<file path="src/rtl/fifo_rd_ctrl.sv">
// fifo_rd_ctrl: read-side pointer, empty/count flags and memory control for an async FIFO.
module fifo_rd_ctrl #(
  parameter int ADDR_WIDTH = 3,
  parameter int AE_LEVEL   = 1,
  localparam int PW        = ADDR_WIDTH + 1
) (
  input  logic                  rclk,
  input  logic                  rrst_n,
  input  logic                  rinc,
  input  logic [PW-1:0]         rq2_wptr,
  output logic                  rempty,
  output logic [PW-1:0]         rptr,
  output logic [ADDR_WIDTH-1:0] raddr,
  output logic                  rclken,
  output logic                  rvalid,
  output logic [PW-1:0]         rcount,
  output logic                  ralmost_empty,
  output logic                  runderflow
);
  logic [PW-1:0] bn_rptr_q, bn_rptr_d, rptr_q, rptr_d, rcount_q, rcount_d, wbin;
  logic          rvalid_q, rvalid_d, runderflow_q, runderflow_d;
  always_comb begin
    wbin = '0;
    for (int i = 0; i < PW; i++) wbin[i] = ^(rq2_wptr >> i);
  end
  assign rempty        = rptr_q == rq2_wptr;
  assign rclken        = rinc & ~rempty;
  assign raddr         = bn_rptr_q[ADDR_WIDTH-1:0];
  assign rptr          = rptr_q;
  assign rvalid        = rvalid_q;
  assign rcount        = rcount_q;
  assign runderflow    = runderflow_q;
  assign ralmost_empty = rcount_q <= PW'(AE_LEVEL);
  // rptr is registered from the next binary value so it only ever moves one Gray step
  always_comb begin
    bn_rptr_d    = bn_rptr_q + PW'(rclken);
    rptr_d       = bn_rptr_d ^ (bn_rptr_d >> 1);
    rcount_d     = wbin - bn_rptr_q;
    rvalid_d     = rclken;
    runderflow_d = runderflow_q | (rinc & rempty);
  end
  always_ff @(posedge rclk or negedge rrst_n) begin
    if (!rrst_n) begin
      bn_rptr_q    <= '0;
      rptr_q       <= '0;
      rcount_q     <= '0;
      rvalid_q     <= 1'b0;
      runderflow_q <= 1'b0;
    end else begin
      bn_rptr_q    <= bn_rptr_d;
      rptr_q       <= rptr_d;
      rcount_q     <= rcount_d;
      rvalid_q     <= rvalid_d;
      runderflow_q <= runderflow_d;
    end
  end
endmodule

</file>
<file path="config.mk">
export PLATFORM = asap7
export DESIGN_NAME = fifo_rd_ctrl
export DESIGN_NICKNAME = d
export VERILOG_FILES = /design/src/rtl/fifo_rd_ctrl.sv
export SDC_FILE = /design/constraint.sdc
export NUM_CORES = 1
export LEC_CHECK = 0
export BUFFER_PORTS_ARGS = -buffer_cell BUFx4_ASAP7_75t_R
export CORE_MARGIN = 1
export CORE_UTILIZATION = 50
export CORNER = TC
export CTS_CLUSTER_SIZE = 16
export DETAILED_ROUTE_END_ITERATION = 7
export PLACE_DENSITY = 0.77
export SETUP_SLACK_MARGIN = 30.0
export SLEW_MARGIN = 10
export SYNTH_ARGS = -nofsm -noshare
export SYNTH_HDL_FRONTEND = slang
export SYNTH_SLANG_ARGS = --single-unit
</file>
<file path="constraint.sdc">
# times in ps, capacitances in fF
create_clock -name rclk -period 296 [get_ports rclk]
set_input_delay 14.8 -clock rclk [delete_from_list [all_inputs] [get_ports rclk]]
set_output_delay 14.8 -clock rclk [all_outputs]
set_load 5 [all_outputs]
</file>
After elaboration in Yosys (flattened, before gate mapping)
Index checks and enable logic that the tools add are counted.

Flip-flop bits (word level): 14. Bits of input ports: 7. Output and inout port bits: 16. Word-level logic and storage cells: 18.

$add $sub $neg: 2. Magnitude comparators: 1. Equality and inequality tests: 1. Bitwise logic cells: 5. Reductions and logical operators: 4.

Operators with widths (number): $reduce_xor 4->1 (4); $add 4x1->4 (1); $eq 4x4->1 (1); $le 4x1->1 const B (1); $sub 4x4->4 (1); $xor 4x3->4 (1); $and 1x1->1 (2); $not 1->1 (1); $or 1x1->1 (1).

Depth between registers and ports, before layout
Gate-level depths: netlist of the first run.

Word-level depth: 5. Depth in mapped cells: 7. Mapped depth without buffers: 7.

Least setup slack after synthesis of the first run
No wires, ideal clock.

Path type: register -> register. Start point: register bn_rptr_q[0]. End point: register rcount_q[2] (netlist: rcount[2]). Library setup time: 18.8 ps. Data arrival time: 246.6 ps. Required time: 277.2 ps. Path slack: 30.6 ps. Cell stages (with the launch flop): 6. Path buffers: 0. Clock period less this slack: 265.4 ps. Cell sequence: DFFASRHQNx1 INVx1 NAND2x1 FAx1 XNOR2x2 XNOR2x2.

Longest elaborated chain between the ends: 1.

RTL lines: from (decl) (RTL line 20) `logic [PW-1:0] bn_rptr_q, bn_rptr_d, rptr_q, rptr_d, rcount_q, rcount_d, wbin;`; from (signal assigned) (RTL line 50) `bn_rptr_q <= bn_rptr_d;`; $sub 4x4->4 (RTL line 38) `rcount_d = wbin - bn_rptr_q;`; named net rcount_d[2] (RTL line 20); to (signal assigned) (RTL line 52) `rcount_q <= rcount_d;`; to (decl) (RTL line 20).

The timed path passes the listed nets, and every way through them passes these cells.

==> run_results.csv, run 1 <==
group,metric,value,unit
synth,synthTopCellsByArea,"DFFASRHQNx1 46%, XNOR2x1 16%, XNOR2x2 9.1%",
synth,ys_ff_latch,13,
route,wl_per_cell,1.278,microns
hold_path,hold_depth,2,
route,ant_nets,0,
floorplanning,num_io_pins,23,
setup_path,start_kind,"register",
floorplanning,dieArea,43.69,sq um
clock_tree,cts_tree,"done",
outcome,status,"complete, no violations",
sta,fin_skew,2.581,ps
placement,placed_area,14.42,sq um
power,p_total,0.0003896,W
synth,synthFlopType,"DFFASRHQNx1",
layout,nets,121,
route,vias,689,
synth,synth_cells,67,
power,power.leakage,10.41,nW
synth,synthesis.area,10.63,sq um
sta,tightestPinTransition,73.09,ps
setup_path,r2r_cells,6,
power,ir_drop,8.974,mV
clock_tree,cts_buffer_depth,2,
synth,ys_top_cells_by_count,"15 x INVx1, 13 x DFFASRHQNx1, 10 x XNOR2x1",
clock_tree,clock_latency,42,ps
power,p_per_area,25590,nW/um^2
floorplanning,placementRows,16,
hold_path,holdCritPathClass,"input pin to register",
route,m4_wirelength,11,microns
sta,setup_violations,0,
clock_tree,clk_pin_slew_worst_paths,25,ps
route,m2_length,53,microns
floorplanning,start_util,54.24,%
placement,port-buffer-count,22,
sta,timing.final.ws_setup,36.65,ps
sta,grt_setup_unrepaired,"no",
sta,timing.final.crit_share,87.62,%
layout,fin_area,15.22,sq um
synth,ys_types,18,
global_route,grt_pass1_vias,741,
setup_path,cp_max_fo,3,
floorplanning,die_y,6.610,microns
sta,fin_setup_tns,0,ps
power,clkPwrFrac,8.0,%
layout,fill_cells,111,
placement,dp_slack,13.63,ps
layout,diodes,0,
setup_path,cp-end-kind,"output port",
sta,finalMaxSlewViolations,0,
clock_tree,numClockSinks,13,
route,dr.pass1.iters,2,
sta,fin_crit,259.4,ps
sta,relSlewSlack,77.16,%
synth,yosys.cell_count.top_type,"INVx1",
synth,yosysTopAreaCell,"DFFASRHQNx1",
floorplanning,die_w,6.610,microns
synth,synth_top_cell_area_share,46.36,%
clock_tree,htree_levels,1,
power,p_switching,0.0001606,W
setup_path,ff2ff_setup_slack,39,ps
power,p_int,0.0002290,W
sta,hold_viol,0,
clock_tree,cts_buffers,3,
route,wl,184,microns
floorplanning,coreArea,19.60,sq um
layout,layout.area.seq,4.928,sq um
power,power_frac_seq,29.9,%
synth,ys_seq_area_share,46.36,%
sta,fmax,3856,MHz
power,comb_power_share,62.1,%
route,wl_m3,103,microns
job,drv_cap,0,
placement,hpwl,145.2,microns
synth,syn_avg_cell_area,0.1586,sq um
global_route,grt_pass1_wl,319,microns
synth,ys_warn_count,1,
placement,gp_congestion,0.4767,
placement,dp_cells,134,
route,drtIter0Drc,11,
synth,ys_async_sr_fraction,100.0,%
global_route,grt_overflow,0,
setup_path,worstPathArrival,245,ps
layout,layout-drive-gt1-share,42.86,%
layout,syn_to_final_growth,43.21,%
global_route,grtUsageTotal,6.086,%
layout,multi_input_area,4.943,sq um
global_route,grt_start_max_net_pins,14,
setup_path,path_class,"register to output port",
power,swShare,41.22,%
layout,stdcell_count,144,
route,drt-vias-per-instance,4.785,
clock_tree,clockRootBuffer,"BUFx2",
route,drcViolationCount,0,
setup_path,critPathRequiredTime,281,ps
[metrics by stage]
stage / hold WS [ps] / util (%)
global route: 0.1034 / 77.68
floorplan: -6.363 / -
detailed placement: 20.26 / 73.59
finish: 1.720 / 77.68
global placement: 20.05 / 73.59
CTS: 1.554 / 77.68
[layer usage]
layer	up-vias	GRT usage [%]	part of all wire, %
M1	258	-	-
M2	371	9.883	29
M3	42	13.77	56
M4	18	1.176	6.0
M5	0	4.819	8.7
M6	0	0	0
M7	-	0	0
[cell usage in the layout (no fill, tap or decap), drive strengths merged]
cell type,n
OR4,1
AO221,1
BUF,33
OA211,1
DFFASRHQN,13
TIEHI,13
NOR2,1
FA,1
NAND2,2
AO21,5
XOR2,1
XNOR2,16
AND3,2
INV,16
AND2,5
OAI21,1
[worst max-delay path, cell delays in order (launching register included)]
cell and delay [ps]:
DFFASRHQNx1 71, XNOR2x1 31, OR4x2 53, AND2x4 26
BUFx4f 21
[cell families (layout without fill, tap and decap cells)]
kind of cell    Yosys count  count (layout)  synth area share [%]
compound gates            8               8                 7.682
fa+ha+maj                 1               1                 1.920
flops                    13              13                 46.36
xor+xnor                 17              17                 27.02
other cells               1              13                0.4115
simple gates             11              11                 9.877
buf+inv                  16              49                 6.722
[what timing repair did]
item                       CTS  global route
hold buffers                 2             0
setup buffers                4             0
gates resized for setup      1             0
hold endpoints to repair    13             0
setup endpoints to repair    2             0
[final cells by class]
cell class,instances,share of cell area (%)
Sequential cell,13,32.38
Tie cell,13,3.736
Timing Repair Buffer,29,18.68
Inverter,16,4.693
Clock buffer,4,1.916
Multi-Input combinational cell,37,32.47
Tap cell,32,6.130
[registers in the layout, summed over array words and instances, names as in the netlist]
signal      cells
bn_rptr_q       4
rcount          4
rptr            3
runderflow      1
rvalid          1
[power groups by stage]
stage	clock network (W)	logic (W)	registers, W
final	0.0000312	0.000242	0.000116
after detailed placement	0	0.000232	0.000121
after floorplan	0	0.000166	0.000118
after global placement	0	0.000229	0.000121
after CTS	0.0000308	0.000244	0.000116
after global routing	0.0000330	0.000252	0.000118
[final timing paths]
| path | startpoint | endpoint |
|---|---|---|
| setup / recovery | bn_rptr_q[3] | rclken |
| hold / removal | rinc | runderflow |
| setup reg to reg | bn_rptr_q[3] | rptr[1] |
| hold reg to reg | bn_rptr_q[2] | rptr[1] |
| max in group asynchronous | rrst_n | rcount[0] |
| min in group asynchronous | rrst_n | rvalid |
Note: power is estimated with default switching activity, not from simulation.
==> run 2, diff against run 1 <==
HOLD_SLACK_MARGIN = 3.0   (was unset)
==> run_results.csv, run 2 (synthesis results as in run 1) <==
group,metric,value,unit
sta,fmax,3852,MHz
route,drt-vias-per-instance,4.848,
floorplanning,num_io_pins,23,
setup_path,cp_max_fo,3,
route,ant_nets,0,
clock_tree,cts_buffers,3,
global_route,grt_pass1_wl,319,microns
layout,nets,122,
clock_tree,clk_pin_slew_worst_paths,25,ps
placement,dp_cells,134,
hold_path,holdCritPathClass,"input pin to async pin",
sta,hold_viol,0,
layout,fill_cells,109,
layout,final_common_cell,"BUFx4",
power,p_per_area,25510,nW/um^2
route,drcViolationCount,0,
sta,tightestPinTransition,73.00,ps
route,m4_wirelength,13,microns
sta,setup_violations,0,
layout,fin_area,15.29,sq um
clock_tree,numClockSinks,13,
job,drv_cap,0,
power,power.leakage,10.48,nW
clock_tree,clock_latency,42,ps
setup_path,start_kind,"register",
route,m2_length,51,microns
clock_tree,cts_buffer_depth,2,
placement,gp_congestion,0.4767,
route,wl_m3,104,microns
floorplanning,die_w,6.610,microns
route,top_layer,"M5",
layout,layout-drive-gt1-share,43.36,%
clock_tree,htree_levels,1,
sta,grt_setup_unrepaired,"no",
global_route,grtUsageTotal,6.086,%
route,wl_per_cell,1.276,microns
floorplanning,coreArea,19.60,sq um
outcome,status,"complete, no violations",
setup_path,r2r-start,"bn_rptr_q[3]",
placement,placed_area,14.42,sq um
sta,fin_crit,259.6,ps
layout,layout.area.seq,4.928,sq um
sta,finalMaxSlewViolations,0,
route,vias,703,
setup_path,rr_endpoint,"rptr[1]",
setup_path,r2r_cells,6,
setup_path,ff2ff_setup_slack,39,ps
route,dr.pass1.iters,2,
global_route,grt_start_max_net_pins,14,
global_route,grt_overflow,0,
layout,multi_input_area,4.943,sq um
setup_path,critPathRequiredTime,281,ps
placement,hpwl,145.2,microns
clock_tree,clockRootBuffer,"BUFx2",
layout,diodes,0,
layout,stdcell_count,145,
power,ir_drop,8.986,mV
sta,relSlewSlack,77.19,%
sta,fin_skew,2.658,ps
route,wl,185,microns
setup_path,path_class,"register to output port",
route,drtIter0Drc,11,
setup_path,worstPathArrival,245,ps
floorplanning,dieArea,43.69,sq um
global_route,grt_pass1_vias,748,
layout,syn_to_final_growth,43.89,%
floorplanning,start_util,54.24,%
clock_tree,cts_tree,"done",
layout,layout_common_cells,"21 x BUFx4, 15 x INVx1, 13 x DFFASRHQNx1, 13 x TIEHIx1, 10 x XNOR2x1",
sta,fin_setup_tns,0,ps
placement,port-buffer-count,22,
floorplanning,die_y,6.610,microns
setup_path,cp-end-kind,"output port",
floorplanning,placementRows,16,
sta,timing.final.crit_share,87.71,%
-- run 2: changes by cell type in the layout (fill, tap and decap cells not counted), sizes merged --
cell,change
BUF,+1
-- run 2: worst max-delay path by stage --
stage,start,end,slack [ps],cells past startpoint
finish,bn_rptr_q[3],rclken,36,4
global route,bn_rptr_q[3],rclken,30,4
CTS,rptr[2],rclken,38,4
detailed placement,rq2_wptr[3],rcount[2],14,8
global placement,rq2_wptr[3],rcount[2],19,8
floorplan,bn_rptr_q[0],rcount[2],31,5
-- run 2: cell type report --
| type | instances | share of cell area [%] |
|---|---|---|
| multi-input cells | 37 | 32.32 |
| flip-flops and latches | 13 | 32.22 |
| repair buffers | 30 | 19.07 |
| well taps | 32 | 6.101 |
| inverters | 16 | 4.671 |
| tie cells | 13 | 3.718 |
| clock buffers | 4 | 1.907 |
-- run 2: metal layers --
| metal | global-route usage, % | vias to the layer above |
|---|---|---|
| M6 | 0 | 0 |
| M3 | 13.77 | 44 |
| M5 | 4.819 | 0 |
| M2 | 9.704 | 381 |
| M4 | 1.373 | 18 |
| M7 | 0 | - |
| M1 | - | 260 |
-- run 2: power breakdown --
part           internal [W]  total (W)  switching, W
logic              0.000123   0.000242      0.000119
clock network     0.0000137  0.0000313     0.0000176
registers         0.0000923   0.000116     0.0000241
-- run 2: timing repair --
action / 4_1_cts / 5_1_grt
hold endpoints to repair: 14 / 0
endpoints found under the setup margin: 2 / 0
resized for setup: 1 / 0
hold buffers: 3 / 0
setup buffers: 4 / 0
-- run 2: per-stage QoR --
step | hold slack, ps | power (W) | util, % | worst slack, ps
detailed placement | 20.26 | 0.0003530 | 73.59 | 13.63
finish | 7.284 | 0.0003902 | 78.05 | 36.37
CTS | 8.279 | 0.0003911 | 78.05 | 38.01
floorplan | -6.363 | 0.0002845 | - | 30.60
global placement | 20.05 | 0.0003500 | 73.59 | 18.85
global route | 7.084 | 0.0004034 | 78.05 | 30.40
-- run 2: worst max-delay path, cell delays in order, from the launching register on --
cell and delay (ps):
DFFASRHQNx1 71, XNOR2x1 31, OR4x2 53, AND2x4 26, BUFx4f 21
==> run 3, diff against run 2 <==
clock period = 280 ps   (was 296 ps; I/O delays follow)
==> run_results.csv, run 3 (synthesis results as in run 1) <==
group,metric,value,unit
sta,relSlewSlack,77.04,%
power,power.leakage,11.50,nW
global_route,grt_pass1_vias,770,
setup_path,cp-end-kind,"register",
sta,fmax,3911,MHz
floorplanning,start_util,54.24,%
sta,grt_setup_unrepaired,"yes",
floorplanning,die_w,6.610,microns
clock_tree,cts_tree,"done",
sta,fin_setup_tns,0,ps
floorplanning,num_io_pins,23,
sta,fin_skew,3.238,ps
setup_path,cp_max_fo,4,
clock_tree,clockRootBuffer,"BUFx2",
clock_tree,htree_levels,1,
placement,hpwl,141.7,microns
placement,gp_congestion,0.4738,
route,dr.pass1.iters,2,
route,ant_nets,0,
outcome,status,"complete, no violations",
sta,setup_violations,0,
layout,nets,127,
layout,layout-drive-gt1-share,46.61,%
floorplanning,coreArea,19.60,sq um
power,ir_drop,9.720,mV
clock_tree,numClockSinks,13,
route,drtIter0Drc,4,
setup_path,critPathRequiredTime,303,ps
layout,syn_to_final_growth,49.38,%
sta,finalMaxSlewViolations,0,
sta,timing.final.crit_share,91.31,%
placement,port-buffer-count,22,
setup_path,worstPathArrival,278,ps
route,wl,209,microns
power,p_per_area,27070,nW/um^2
global_route,grt_overflow,0,
sta,fin_crit,255.7,ps
job,drv_cap,0,
floorplanning,die_y,6.610,microns
sta,tightestPinTransition,73.49,ps
layout,diodes,0,
route,wl_per_cell,1.393,microns
setup_path,start_kind,"register",
route,drt-vias-per-instance,4.780,
clock_tree,clock_latency,42,ps
sta,hold_viol,0,
clock_tree,cts_buffers,3,
global_route,grt_pass1_wl,327,microns
floorplanning,dieArea,43.69,sq um
clock_tree,cts_buffer_depth,2,
layout,layout_common_cells,"20 x BUFx4, 14 x INVx1, 13 x DFFASRHQNx1, 13 x TIEHIx1, 10 x XNOR2x1",
route,drcViolationCount,0,
global_route,grtUsageTotal,6.308,%
floorplanning,placementRows,16,
route,vias,717,
global_route,grt_start_max_net_pins,14,
layout,final_common_cell,"BUFx4",
clock_tree,clk_pin_slew_worst_paths,25,ps
setup_path,path_class,"register to register",
hold_path,holdCritPathClass,"input pin to async pin",
sta,hold-worst-slack,9.551,ps
## run 3: cell count changes in the layout (fill, tap and decap cells not counted)
cell,change
BUFx3,+4
BUFx4,-1
INVx2,+1
INVx1,-1
BUFx4f,-1
BUFx6f,+3
## run 3: final cells by class
cell class                      count  area (sq um)
Inverter                           16        0.7290
Sequential cell                    13         4.928
Multi-Input combinational cell     37         4.943
Tie cell                           13        0.5686
Fill cell                          86         3.718
Timing Repair Buffer               35         3.485
Clock buffer                        4        0.2916
Tap cell                           32        0.9331
## run 3: worst paths after layout
check,from,end,slack [ps],cells past startpoint
worst max-delay path,rptr[0],rptr[1],24,6
worst min-delay path,rrst_n,runderflow,10,3
worst max register to register,rptr[0],rptr[1],24,6
worst min register to register,bn_rptr_q[2],rptr[1],66,1
max in group asynchronous,rrst_n,rcount[1],251,3
min in group rclk,rq2_wptr[0],rcount[0],12,3
## run 3: through the flow
step | std cells | utilization (%) | worst slack (ps) | power (W) | cell area [sq um]
3_5_place_dp | 136 | 74.55 | 6.368 | 0.0003776 | 14.61
4_1_cts | 148 | 79.84 | 23.43 | 0.0004206 | 15.64
3_3_place_gp | 136 | 74.55 | 11.24 | 0.0003745 | 14.61
2_1_floorplan | 79 | - | 31.79 | 0.0003014 | 11.17
5_1_grt | 150 | 81.03 | 19.80 | 0.0004439 | 15.88
6_report | 150 | 81.03 | 24.34 | 0.0004298 | 15.88
## run 3: routing by layer
layer	global-route usage, %	wire (microns)	part of all wire, %	vias to the layer above
M7	0	0	0	-
M5	3.916	15	7.2	0
M3	15.64	121	58	38
M6	0	0	0	0
M4	1.176	10	4.8	19
M1	-	-	-	269
M2	9.605	60	29	391
## run 3: critical path, cell delays in order (launching register included)
cell and delay, ps:
DFFASRHQNx1 70, XNOR2x1 27, OR4x2 54, BUFx3 25, BUFx6f 18, AO21x1 27, XNOR2x1 14
## run 3: repair_timing
| item | 4_1_cts | 5_1_grt |
|---|---|---|
| hold endpoints to repair | 14 | 0 |
| gates resized for setup | 4 | 2 |
| pin swaps | 4 | 5 |
| hold buffers | 3 | 0 |
| setup buffers | 5 | 2 |
| endpoints found under the setup margin | 2 | 8 |
## run 3: power by group
| group | switching (W) | internal, W |
|---|---|---|
| combinational | 0.000131 | 0.000143 |
| sequential | 0.0000261 | 0.0000976 |
| clock | 0.0000181 | 0.0000145 |
| total | 0.000175 | 0.000255 |
